[config.mk]
export PLATFORM = ihp-sg13g2
export DESIGN_NAME = puf_seq_ctrl
export DESIGN_NICKNAME = d
export VERILOG_FILES = /design/src/rtl/puf_pkg.sv /design/src/rtl/puf_bit_accum.sv /design/src/rtl/puf_seq_ctrl.sv
export SDC_FILE = /design/constraint.sdc
export NUM_CORES = 1
export LEC_CHECK = 0
export BUFFER_PORTS_ARGS = -buffer_cell sg13g2_buf_1
export CORE_MARGIN = 25
export CORE_UTILIZATION = 31
export DETAILED_ROUTE_END_ITERATION = 10
export GPL_TIMING_DRIVEN = 0
export SYNTH_ARGS = -nofsm -noshare
export SYNTH_HDL_FRONTEND = slang
export SYNTH_SLANG_ARGS = --single-unit
[constraint.sdc]
create_clock -name clk -period 7.45 [get_ports clk]
set_input_delay 1.49 -clock clk [delete_from_list [all_inputs] [get_ports clk]]
set_output_delay 1.49 -clock clk [all_outputs]
set_load 0.02 [all_outputs]
[src/rtl/puf_pkg.sv]
// Shared state encoding, width helper and default parameters for the PUF challenge sequencer.
package puf_pkg;

  typedef enum logic [2:0] {
    StIdle    = 3'd0,
    StCreate  = 3'd1,
    StCapture = 3'd2,
    StSettle  = 3'd3,
    StEmit    = 3'd4,
    StDone    = 3'd5
  } state_e;

  localparam int unsigned DefDataW         = 32;
  localparam int unsigned DefAddrW         = 10;
  localparam int unsigned DefNumChal       = 4;
  localparam int unsigned DefAddrStep      = 1;
  localparam int unsigned DefRepeat        = 5;
  localparam int unsigned DefSettleCycles  = 150_000_000;
  localparam int unsigned DefTimeoutCycles = 1024;

  // Bits needed to count 0..n-1, never less than one.
  function automatic int unsigned width_of(input int unsigned n);
    return (n <= 1) ? 1 : $clog2(n);
  endfunction

endpackage

[src/rtl/puf_bit_accum.sv]
// Per-bit one-counters over the repeats of a challenge, with majority and instability decode.
module puf_bit_accum
  import puf_pkg::*;
#(
  parameter int unsigned DATA_W = DefDataW,
  parameter int unsigned REPEAT = DefRepeat
) (
  input  logic              clk_i,
  input  logic              rst_i,
  input  logic              clr_i,
  input  logic              acc_i,
  input  logic [DATA_W-1:0] word_i,
  output logic [DATA_W-1:0] maj_o,
  output logic [DATA_W-1:0] unstable_o
);

  localparam int unsigned CntW = width_of(REPEAT + 1);

  logic [CntW-1:0] cnt_q [DATA_W];

  always_ff @(posedge clk_i or posedge rst_i) begin
    if (rst_i) begin
      for (int j = 0; j < DATA_W; j++) cnt_q[j] <= '0;
    end else if (clr_i) begin
      for (int j = 0; j < DATA_W; j++) cnt_q[j] <= '0;
    end else if (acc_i) begin
      for (int j = 0; j < DATA_W; j++) cnt_q[j] <= cnt_q[j] + CntW'(word_i[j]);
    end
  end

  // Strict majority: an even-REPEAT tie resolves to 0.
  always_comb begin
    maj_o      = '0;
    unstable_o = '0;
    for (int j = 0; j < DATA_W; j++) begin
      maj_o[j]      = {cnt_q[j], 1'b0} > (CntW + 1)'(REPEAT);
      unstable_o[j] = (cnt_q[j] != '0) && (cnt_q[j] != CntW'(REPEAT));
    end
  end

endmodule

[src/rtl/puf_seq_ctrl.sv]
// Multi-challenge PUF sequencer: drives rwc_ctrl for NUM_CHAL challenges x REPEAT collisions
// and streams one majority/instability result per challenge.
module puf_seq_ctrl
  import puf_pkg::*;
#(
  parameter int unsigned DATA_W         = DefDataW,
  parameter int unsigned ADDR_W         = DefAddrW,
  parameter int unsigned NUM_CHAL       = DefNumChal,
  parameter int unsigned ADDR_STEP      = DefAddrStep,
  parameter int unsigned REPEAT         = DefRepeat,
  parameter int unsigned SETTLE_CYCLES  = DefSettleCycles,
  parameter int unsigned TIMEOUT_CYCLES = DefTimeoutCycles
) (
  input  logic                              clk,
  input  logic                              rst,
  input  logic                              start,
  input  logic                              rsp_sel,
  input  logic [DATA_W-1:0]                 cha_data_in,
  input  logic [ADDR_W-1:0]                 base_addr,
  output logic                              gen_enable,
  output logic [DATA_W-1:0]                 cha_data,
  output logic [ADDR_W-1:0]                 cha_addr,
  input  logic                              available,
  input  logic [DATA_W-1:0]                 rsp_write,
  input  logic [DATA_W-1:0]                 rsp_clean,
  output logic                              res_valid,
  input  logic                              res_ready,
  output logic [width_of(NUM_CHAL)-1:0]     res_index,
  output logic [DATA_W-1:0]                 res_data,
  output logic [DATA_W-1:0]                 res_unstable,
  output logic                              res_err,
  output logic                              busy,
  output logic                              done,
  output logic [2:0]                        state
);

  localparam int unsigned IdxW  = width_of(NUM_CHAL);
  localparam int unsigned RepW  = width_of(REPEAT + 1);
  localparam int unsigned TcntW = width_of(TIMEOUT_CYCLES);
  localparam int unsigned ScntW = width_of(SETTLE_CYCLES);

  state_e            state_q;
  logic              gen_q, valid_q, done_q, busy_q, err_q, sel_q, res_err_q;
  logic [IdxW-1:0]   idx_q;
  logic [RepW-1:0]   rep_q;
  logic [TcntW-1:0]  tcnt_q;
  logic [ScntW-1:0]  scnt_q;
  logic [DATA_W-1:0] data_q, res_data_q, res_unst_q;
  logic [ADDR_W-1:0] addr_q;

  logic              acc_clr, acc_en;
  logic [DATA_W-1:0] rsp_word, maj, unst;

  assign rsp_word = sel_q ? rsp_clean : rsp_write;
  assign acc_en   = (state_q == StCapture);
  assign acc_clr  = ((state_q == StIdle) && start) || ((state_q == StEmit) && res_ready);

  puf_bit_accum #(
    .DATA_W (DATA_W),
    .REPEAT (REPEAT)
  ) u_accum (
    .clk_i      (clk),
    .rst_i      (rst),
    .clr_i      (acc_clr),
    .acc_i      (acc_en),
    .word_i     (rsp_word),
    .maj_o      (maj),
    .unstable_o (unst)
  );

  always_ff @(posedge clk or posedge rst) begin
    if (rst) begin
      state_q    <= StIdle;
      gen_q      <= 1'b0;
      valid_q    <= 1'b0;
      done_q     <= 1'b0;
      busy_q     <= 1'b0;
      err_q      <= 1'b0;
      sel_q      <= 1'b0;
      res_err_q  <= 1'b0;
      idx_q      <= '0;
      rep_q      <= '0;
      tcnt_q     <= '0;
      scnt_q     <= '0;
      data_q     <= '0;
      addr_q     <= '0;
      res_data_q <= '0;
      res_unst_q <= '0;
    end else begin
      done_q <= 1'b0;
      unique case (state_q)
        StIdle: begin
          if (start) begin
            data_q  <= cha_data_in;
            addr_q  <= base_addr;
            sel_q   <= rsp_sel;
            idx_q   <= '0;
            rep_q   <= '0;
            err_q   <= 1'b0;
            tcnt_q  <= '0;
            gen_q   <= 1'b1;
            busy_q  <= 1'b1;
            state_q <= StCreate;
          end
        end
        StCreate: begin
          tcnt_q <= tcnt_q + TcntW'(1);
          if (available) begin
            gen_q   <= 1'b0;
            state_q <= StCapture;
          end else if (tcnt_q == TcntW'(TIMEOUT_CYCLES - 1)) begin
            // Remaining repeats are skipped; the result is flagged rather than partial.
            err_q      <= 1'b1;
            gen_q      <= 1'b0;
            valid_q    <= 1'b1;
            res_data_q <= '0;
            res_unst_q <= '1;
            res_err_q  <= 1'b1;
            state_q    <= StEmit;
          end
        end
        StCapture: begin
          rep_q   <= rep_q + RepW'(1);
          scnt_q  <= '0;
          state_q <= StSettle;
        end
        StSettle: begin
          if (scnt_q == ScntW'(SETTLE_CYCLES - 1)) begin
            if (rep_q < RepW'(REPEAT)) begin
              tcnt_q  <= '0;
              gen_q   <= 1'b1;
              state_q <= StCreate;
            end else begin
              valid_q    <= 1'b1;
              res_data_q <= maj;
              res_unst_q <= unst;
              res_err_q  <= 1'b0;
              state_q    <= StEmit;
            end
          end else begin
            scnt_q <= scnt_q + ScntW'(1);
          end
        end
        StEmit: begin
          if (res_ready) begin
            valid_q    <= 1'b0;
            res_data_q <= '0;
            res_unst_q <= '0;
            res_err_q  <= 1'b0;
            if (idx_q == IdxW'(NUM_CHAL - 1)) begin
              done_q  <= 1'b1;
              state_q <= StDone;
            end else begin
              idx_q   <= idx_q + IdxW'(1);
              addr_q  <= addr_q + ADDR_W'(ADDR_STEP);
              rep_q   <= '0;
              err_q   <= 1'b0;
              tcnt_q  <= '0;
              gen_q   <= 1'b1;
              state_q <= StCreate;
            end
          end
        end
        StDone: begin
          busy_q  <= 1'b0;
          state_q <= StIdle;
        end
        default: begin
          gen_q   <= 1'b0;
          valid_q <= 1'b0;
          busy_q  <= 1'b0;
          state_q <= StIdle;
        end
      endcase
    end
  end

  assign gen_enable   = gen_q;
  assign cha_data     = data_q;
  assign cha_addr     = addr_q;
  assign res_valid    = valid_q;
  assign res_index    = idx_q;
  assign res_data     = res_data_q;
  assign res_unstable = res_unst_q;
  assign res_err      = res_err_q;
  assign busy         = busy_q;
  assign done         = done_q;
  assign state        = state_q;

endmodule

==> impl_metrics.yaml, run 1 <==
status:
  outcome: "completed"
sta:
  maxSlewHeadroom_pct: 85.2
  finalMaxSlewViolations: 0
  period_minus_slack_ps: 3050
  setup_violations: 0
  max_freq_ghz: 0.327
  finalHoldViolCount: 0
  grt_setup_unrepaired: "false"
  drv_fanout: 0
  clock_skew_ps: 7.71
  period_share_pct: 41.0
  setup_slack_ps: 4400
  tightest_slew_ps: 371
power:
  ir_drop_uv: 2840
  power_density_mw_per_mm2: 202
  cellLeakagePower_uw: 3.03
  p_total_uw: 5490
worst_setup_path:
  crit_buf_inv: 6
  critPathTopFamily: "buffers and inverters"
  crit_chain: "buf_1, nand3b_1, nand4_1, a221oi_1, buf_2, buf_8, buf_1, buf_8, buf_1, mux2_1"
  required_ps: 7630
  path_class: "input port to register"
  critPathSlowestCell: "buf_1"
  worstPathArrival_ps: 3230
  cp-end-kind: "register"
  critPathLaunchType: "input port"
  cpMostUsedCell: "buf_1"
  critical_path.max_fanout: 8
  max_stage_delay_ps: 310
place:
  io_buffer_count: 227
  routabilityCongestion: 0.584
  dp_slack_ps: 4050
  hpwl_mm: 43.3
layout:
  nNetsFinal: 1768
  multi_input_area_mm2: 0.00941
  regArea_mm2: 0.0124
  drive_gt1_share_pct: 5.08
  fillers: 4522
  area_delta_synth_final_pct: 17.7
  num_antenna_cells: 0
floorplanning:
  tapCellCount: 0
  die_area_mm2: 0.104
  coreArea_mm2: 0.0730
  start_util_pct: 31.6
  rows: 71
  pin_count: 228
  die_h_um: 323
  fp.dieW_um: 323
drt:
  ant_nets: 0
  metal4_length_um: 350
  wl_metal3_mm: 24.9
  drc: 0
  viasPerCell: 5.95
  first_pass_iters: 4
  wirelength_mm: 53.8
  drt_iter0_drc: 360
  routedWlPerCell_um: 32.5
  dr_total_vias: 9848
  wl_metal2_mm: 28.5
logic_synthesis:
  synth_top_area_cell: "dfrbpq_1"
  synth-seq-cells: 254
  syn-num-nets: 1394
  synth_top_area_share_pct: 54.0
  syn_area_per_cell_um2: 18.0
  ys_seq_area_share_pct: 54.0
  yosysMostFrequentCell: "dfrbpq_1"
  syn-cell-area_mm2: 0.0231
  synth_ff_type: "dfrbpq_1"
  ys_types: 32
  yosys_warnings: 1
  syn_inst: 1282
  synthTopCellsByArea: "dfrbpq_1 54%, xor2_1 7.2%, nor2_1 7.1%, mux2_1 6.8%, a21oi_1 4.1%"
  ys_top_cells_by_count: "254 x dfrbpq_1, 224 x nor2_1, 115 x xor2_1"
job:
  cap_violations: 0
clocking:
  clkTransAtPathRegs_ps: 30
  numCtsBuffers: 41
  cts_sinks: 254
  htreeDepth: 3
  cts_tree: "built"
  holdBufCountCts: 0
  post-cts-setup-buffer-count: 0
  cts-root-buf: "buf_8"
  cts.path.max_buffers: 3
  post_cts_resized: 0
  clk-insertion-delay-late_ps: 300
global_route:
  overflow: 0
  grt_pass1_wl_mm: 78.8
  grt_pass1_vias: 10584
  grt_usage_pct: 6.63
  antenna_found_initial: 0
  grt_max_degree: 9
worst_hold_path:
  hold_class: "register to register"
## worst register-to-register path, stage by stage (launching register included)
cell	delay (ps)
dfrbpq_1	190
buf_2	80
buf_1	160
nand3b_1	110
buf_1	200
nand2b_1	140
nand4_1	110
a221oi_1	190
buf_2	160
buf_8	80
buf_1	310
buf_8	170
buf_1	250
mux2_1	230
## flip-flops by register name, indices dropped and copies added (netlist names), 2 cells and up
name / count
u_accum.cnt_q: 96
cha_data: 32
res_data: 32
res_unstable: 32
scnt_q: 28
cha_addr: 10
tcnt_q: 10
rep_q: 3
state: 3
res_index: 2
## power breakdown
part	switching, uW	internal (uW)	total [uW]
clock	398	713	1110
combinational	983	714	1700
sequential	183	2500	2680
total	1560	3930	5490
## cells in the final DEF, fill, tap and decap left out, types with 4 or more instances in the layout
cell type    n
and4_1       8
nor2_1     224
xnor2_1     35
buf_2       16
o21ai_1     39
buf_4        9
nand2_1     62
nor2b_1     38
buf_16      32
buf_1      407
dfrbpq_1   254
a22oi_1      4
nand3_1     56
inv_1       22
and3_1       5
a21o_1       8
nand2b_1    23
buf_8       20
nand4_1     21
xor2_1     115
mux2_1      86
a21oi_1    104
and2_1      13
nor3_1      39
## logic make-up (layout without fill, tap and decap cells)
kind of cell / after synthesis / count (layout) / share of synthesized area (%)
AND/OR/NAND/NOR: 500 / 500 / 18.1
flip-flops: 254 / 254 / 54.0
AO/OA/AOI/OAI: 158 / 158 / 6.44
XOR/XNOR: 150 / 150 / 9.44
buffers and inverters: 134 / 507 / 5.23
multiplexers: 86 / 86 / 6.77
## path summary, 6_finish.rpt
path	from	to	slack, ps	cells after the start
worst max-delay path	res_ready	res_data[24]	4400	10
worst min-delay path	res_unstable[22]	res_unstable[22]	290	2
worst max register to register	state[2]	res_data[24]	4950	13
worst min register to register	res_unstable[22]	res_unstable[22]	290	2
max in group asynchronous	rst	cha_data[28]	4650	8
min in group asynchronous	rst	u_accum.cnt_q[5]	1780	4
## final cells by class
| cell class | count | area share [%] |
|---|---|---|
| buffer | 112 | 4.01 |
| multi-input combinational | 894 | 34.7 |
| clock inverter | 1 | 0.0268 |
| sequential | 254 | 45.9 |
| timing repair buffer | 331 | 8.86 |
| clock buffer | 41 | 6.13 |
| inverter | 22 | 0.441 |
## metal layers
metal / part of all wire, % / vias up / global-route usage [%]
Metal1: - / 5180 / -
Metal2: 53 / 4585 / 15.8
Metal3: 46 / 78 / 11.2
Metal4: 0.65 / 5 / 0
Metal5: 0.039 / - / 0
## through the flow
stage / hold WS, ps / instance area [um^2] / util (%) / instances / TNS, ps
floorplan: 271 / 23100 / - / 1282 / 0
global placement: 278 / 24700 / 33.8 / 1509 / -88520
finish: 286 / 27100 / 37.1 / 1655 / 0
CTS: 289 / 27100 / 37.1 / 1655 / 0
detailed placement: 283 / 25500 / 34.9 / 1613 / 0
global route: 308 / 27100 / 37.1 / 1655 / 0
(Power assumes the default switching activity.)
==> inputs of run 2 (changes only) <==
==> constraint.sdc (replaced) <==
create_clock -name clk -period 2.5 [get_ports clk]
set_input_delay 0.5 -clock clk [delete_from_list [all_inputs] [get_ports clk]]
set_output_delay 0.5 -clock clk [all_outputs]
set_load 0.02 [all_outputs]
==> run 2 against run 1 <==
  * Non-clock buffer count shrank 2
  * Count of clock-buffer cells in the layout did not move
  * Global-route usage grew 0.19 points
  * Clock skew down 3.2 ps
  * Worst setup slack worse by 4200 ps
  * Combinational power grew to 3.0 times the previous value
  * First-iteration DRC count increased by 26%
  * Register-to-register slack lost 4700 ps
  * Flip-flop and latch count did not move
  * Clock power increased to 3.0 times the previous value
  * Via count decreased by 0.13%
  * Critical path type is now register to register
  * Largest cell class unchanged
  * Highest routed layer is now Metal4
==> impl_metrics.yaml, run 2 (synthesis gave the netlist of run 1 again) <==
status:
  outcome: "completed"
power:
  ir_drop_uv: 6120
  cellLeakagePower_uw: 3.01
  power_density_mw_per_mm2: 604
sta:
  tightest_slew_ps: 372
  drv_fanout: 0
  period_share_pct: 91.5
  whs_ps: 289
  maxSlewHeadroom_pct: 85.2
  setup_violations: 0
  finalHoldViolCount: 0
  finalMaxSlewViolations: 0
  clock_skew_ps: 4.50
  period_minus_slack_ps: 2290
  grt_setup_unrepaired: "false"
  max_freq_ghz: 0.437
drt:
  viasPerCell: 5.95
  ant_nets: 0
  first_pass_iters: 4
  routedWlPerCell_um: 33.1
  drt_iter0_drc: 455
  wirelength_mm: 54.6
  dr_total_vias: 9835
  drc: 0
clocking:
  clkTransAtPathRegs_ps: 20
  cts_sinks: 254
  cts-root-buf: "buf_8"
  numCtsBuffers: 41
  holdBufCountCts: 0
  cts_tree: "built"
  clk-insertion-delay-late_ps: 300
  post-cts-setup-buffer-count: 0
  htreeDepth: 3
  cts.path.max_buffers: 3
global_route:
  antenna_found_initial: 0
  grt_pass1_vias: 10665
  grt_usage_pct: 6.82
  grt_pass1_wl_mm: 80.5
  grt_max_degree: 9
  overflow: 0
floorplanning:
  start_util_pct: 31.6
  fp.dieW_um: 323
  coreArea_mm2: 0.0730
  pin_count: 228
  rows: 71
  die_h_um: 323
  tapCellCount: 0
  die_area_mm2: 0.104
worst_hold_path:
  hold_class: "register to register"
  hold_path_depth: 2
  hold_start: "res_unstable[25]"
layout:
  drive_gt1_share_pct: 5.38
  nNetsFinal: 1766
  design_area_mm2: 0.0271
  largest_reg_flops: 96
  num_antenna_cells: 0
  mostFrequentLayoutCells: "401 x buf_1, 254 x dfrbpq_1, 224 x nor2_1, 115 x xor2_1, 104 x a21oi_1"
  regMostFlops: "u_accum.cnt_q"
  final_common_cell: "buf_1"
  area_delta_synth_final_pct: 17.7
place:
  routabilityCongestion: 0.583
  postPlaceCellArea_mm2: 0.0254
  io_buffer_count: 227
  hpwl_mm: 43.8
worst_setup_path:
  critPathLaunchType: "register"
  r2r-start: "state[2]"
  cp.depth: 13
  critical_path.max_fanout: 8
  worstPathArrival_ps: 2470
  cp-end-kind: "register"
  crit_chain: "buf_2, buf_1, nand3b_1, buf_1, nand2b_1, nand4_1, a221oi_1, buf_2, buf_8, buf_2, buf_8, buf_1, mux2_1"
  crit_buf_inv: 8
  path_class: "register to register"
  critPathTopFamily: "buffers and inverters"
  reg2reg_depth: 13
  required_ps: 2680
  critPathSlowestCell: "buf_1"
  crit_start: "state[2]"
  max_stage_delay_ps: 210
job:
  cap_violations: 0
-- run 2: final timing paths --
path	slack (ps)	to
worst max-delay path	210	res_unstable[12]
worst min-delay path	290	res_unstable[25]
worst max register to register	210	res_unstable[12]
worst min register to register	290	res_unstable[25]
max in group asynchronous	940	cha_data[1]
min in group asynchronous	630	scnt_q[27]
-- run 2: worst min-delay path, delay by kind of cell, from the launching register on --
family             cells  cell delay (ps)
AOI/OAI and AO/OA      1               40
and+or+nand+nor        1               40
DFF                    1              170
-- run 2: metrics by stage --
| stage | TNS, ps | total power, uW | worst slack, ps | utilization (%) | cells |
|---|---|---|---|---|---|
| final | 0 | 16400 | 212 | 37.1 | 1653 |
| after global routing | 0 | 17300 | 25.9 | 37.1 | 1653 |
| after CTS | 0 | 16500 | 104 | 37.1 | 1653 |
| after detailed placement | -1260 | 13200 | -114 | 34.8 | 1611 |
| after global placement | -1230 | 12800 | -46.3 | 33.8 | 1509 |
| after floorplan | 0 | 11300 | 676 | - | 1282 |
-- run 2: area by class of cell --
class,instances,area [um^2]
Buffer,112,1090
Clock buffer,41,1660
Clock inverter,1,7.26
Fill cell,4584,45900
Inverter,22,125
Multi-Input combinational cell,894,9410
Sequential cell,254,12400
Timing Repair Buffer,329,2400
-- run 2: per-layer routing --
metal	GRT usage, %	vias to the layer above	wire, um	part of all wire (%)
Metal1	-	5184	-	-
Metal2	16.0	4534	28300	52
Metal3	11.6	117	25700	47
Metal4	0.0492	0	695	1.3
Metal5	0	-	0	0
-- run 2: timing repair --
action | CTS | global route
resized for setup | 2 | 2
endpoints found under the setup margin | 24 | 15
pin swaps | 0 | 0
-- run 2: where the power goes --
group,internal [uW],switching [uW]
clock,2120,1200
sequential,7450,542
combinational,2130,2930
total,11700,4680
==> inputs of run 3 (changes only) <==
--- a/config.mk
+++ b/config.mk
@@ -6,7 +6,7 @@
 export NUM_CORES = 1
 export LEC_CHECK = 0
 export BUFFER_PORTS_ARGS = -buffer_cell sg13g2_buf_1
-export CORE_MARGIN = 25
+export CORE_MARGIN = 22
 export CORE_UTILIZATION = 31
 export DETAILED_ROUTE_END_ITERATION = 10
 export GPL_TIMING_DRIVEN = 0
==> run 3 against run 2 <==
  * Flip-flop and latch count unchanged
  * Global-route usage is essentially flat
  * Die area is 3.7% lower
  * Combinational power about the same
  * Worst hold slack got worse by 2.0 ps
  * Sequential power barely moved
  * Power down 0.17%
  * Core utilization about the same
  * Register-to-register slack about the same
  * Via count decreased by 0.13%
  * Design area barely moved
  * Sequential share of layout area about the same
==> impl_metrics.yaml, run 3 (synthesis gave the netlist of run 1 again) <==
global_route:
  overflow: 0
  grt_usage_pct: 6.83
  grt.busiest_layer: "Metal2"
  grt_use_metal3_pct: 11.5
  antenna_found_initial: 0
  grt_pass1_vias: 10526
  grt_pass1_wl_mm: 78.0
  grt_max_degree: 11
  metal2_usage_pct: 16.3
  metal4_usage_pct: 0
layout:
  area_delta_synth_final_pct: 17.8
  mostFrequentLayoutCells: "406 x buf_1, 254 x dfrbpq_1, 224 x nor2_1, 115 x xor2_1, 104 x a21oi_1"
  final_core_util_pct: 37.2
  num_antenna_cells: 0
  regMostFlops: "u_accum.cnt_q"
  design_area_mm2: 0.0271
  nNetsFinal: 1769
  final_common_cell: "buf_1"
  drive_gt1_share_pct: 5.19
  largest_reg_flops: 96
  fillers: 4557
worst_setup_path:
  worstPathArrival_ps: 2450
  critPathLaunchType: "register"
  path_class: "register to register"
  reg2reg_depth: 13
  max_stage_delay_ps: 260
  critical_path.max_fanout: 8
  required_ps: 2680
  critPathSlowestCell: "buf_1"
  crit_chain: "buf_2, buf_1, nand3b_1, buf_1, nand2b_1, nand4_1, a221oi_1, buf_2, buf_8, buf_2, buf_8, buf_1, mux2_1"
  cp.depth: 13
  crit_buf_inv: 8
  cp-end-kind: "register"
  critPathTopFamily: "buffers and inverters"
drt:
  first_pass_iters: 4
  drc: 0
  routedWlPerCell_um: 32.0
  wirelength_mm: 53.0
  viasPerCell: 5.93
  ant_nets: 0
  drt_iter0_drc: 313
  dr_total_vias: 9822
worst_hold_path:
  hold_path_depth: 2
  hold_class: "register to register"
place:
  routabilityCongestion: 0.571
  hpwl_mm: 42.5
  io_buffer_count: 227
  postPlaceCellArea_mm2: 0.0255
  dp_slack_ps: 31.1
floorplanning:
  die_h_um: 317
  die_area_mm2: 0.100
  start_util_pct: 31.6
  coreArea_mm2: 0.0730
  rows: 71
  fp.dieW_um: 317
  pin_count: 228
  tapCellCount: 0
power:
  power_density_mw_per_mm2: 602
  cellLeakagePower_uw: 3.02
  ir_drop_uv: 13100
clocking:
  cts-root-buf: "buf_8"
  cts_sinks: 254
  cts.path.max_buffers: 3
  post-cts-setup-buffer-count: 0
  post_cts_resized: 0
  htreeDepth: 3
  clk-insertion-delay-late_ps: 310
  numCtsBuffers: 41
  clkTransAtPathRegs_ps: 30
  holdBufCountCts: 0
  cts_tree: "built"
sta:
  drv_fanout: 0
  whs_ps: 287
  finalHoldViolCount: 0
  setup_violations: 0
  grt_setup_unrepaired: "false"
  period_share_pct: 91.1
  clock_skew_ps: 18.0
  setup_slack_ps: 223
  period_minus_slack_ps: 2280
  max_freq_ghz: 0.439
  maxSlewHeadroom_pct: 87.1
  finalMaxSlewViolations: 0
  tightest_slew_ps: 324
status:
  outcome: "completed"
job:
  cap_violations: 0
run 3: cell types whose count changed in the layout (fill, tap and decap cells not counted), sizes merged:
cell  previous run  this run
inv             23        24
buf            482       485
run 3: per-stage QoR:
stage / TNS, ps / total power (uW) / std cells
2_1_floorplan: 0 / 11300 / 1282
3_3_place_gp: -532 / 12800 / 1509
3_5_place_dp: 0 / 13100 / 1613
4_1_cts: 0 / 16500 / 1656
5_1_grt: 0 / 17200 / 1657
6_report: 0 / 16300 / 1657
run 3: final timing paths:
kind                                     endpoint  slack, ps              from
worst max-delay path                 res_data[18]        220          state[2]
worst min-delay path             res_unstable[31]        290  res_unstable[31]
worst max register to register       res_data[18]        220          state[2]
worst min register to register   res_unstable[31]        290  res_unstable[31]
max in group asynchronous       u_accum.cnt_q[46]        900               rst
min in group asynchronous              scnt_q[16]        760               rst
run 3: cell type report:
class | count | area [um^2] | area share, %
multi-input combinational | 894 | 9410 | 34.6
sequential | 254 | 12400 | 45.8
timing repair buffer | 332 | 2410 | 8.89
buffer | 112 | 1090 | 4.00
clock inverter | 2 | 10.9 | 0.0401
inverter | 22 | 125 | 0.461
clock buffer | 41 | 1660 | 6.13
run 3: per-layer routing:
layer / part of all wire (%) / wire (um)
Metal5: 0.064 / 34
Metal2: 52 / 27500
Metal4: 1.3 / 695
Metal3: 47 / 24700
run 3: worst register-to-register path, stage by stage, from the launching register on:
cell and delay [ps]:
dfrbpq_1 180, buf_2 80, buf_1 170, nand3b_1 110
buf_1 210, nand2b_1 140, nand4_1 130, a221oi_1 110
buf_2 140, buf_8 90, buf_2 170, buf_8 130
buf_1 260, mux2_1 230
run 3: power breakdown:
| group | internal, uW | switching [uW] |
|---|---|---|
| combinational | 2130 | 2910 |
| clock | 2120 | 1190 |
| sequential | 7450 | 550 |
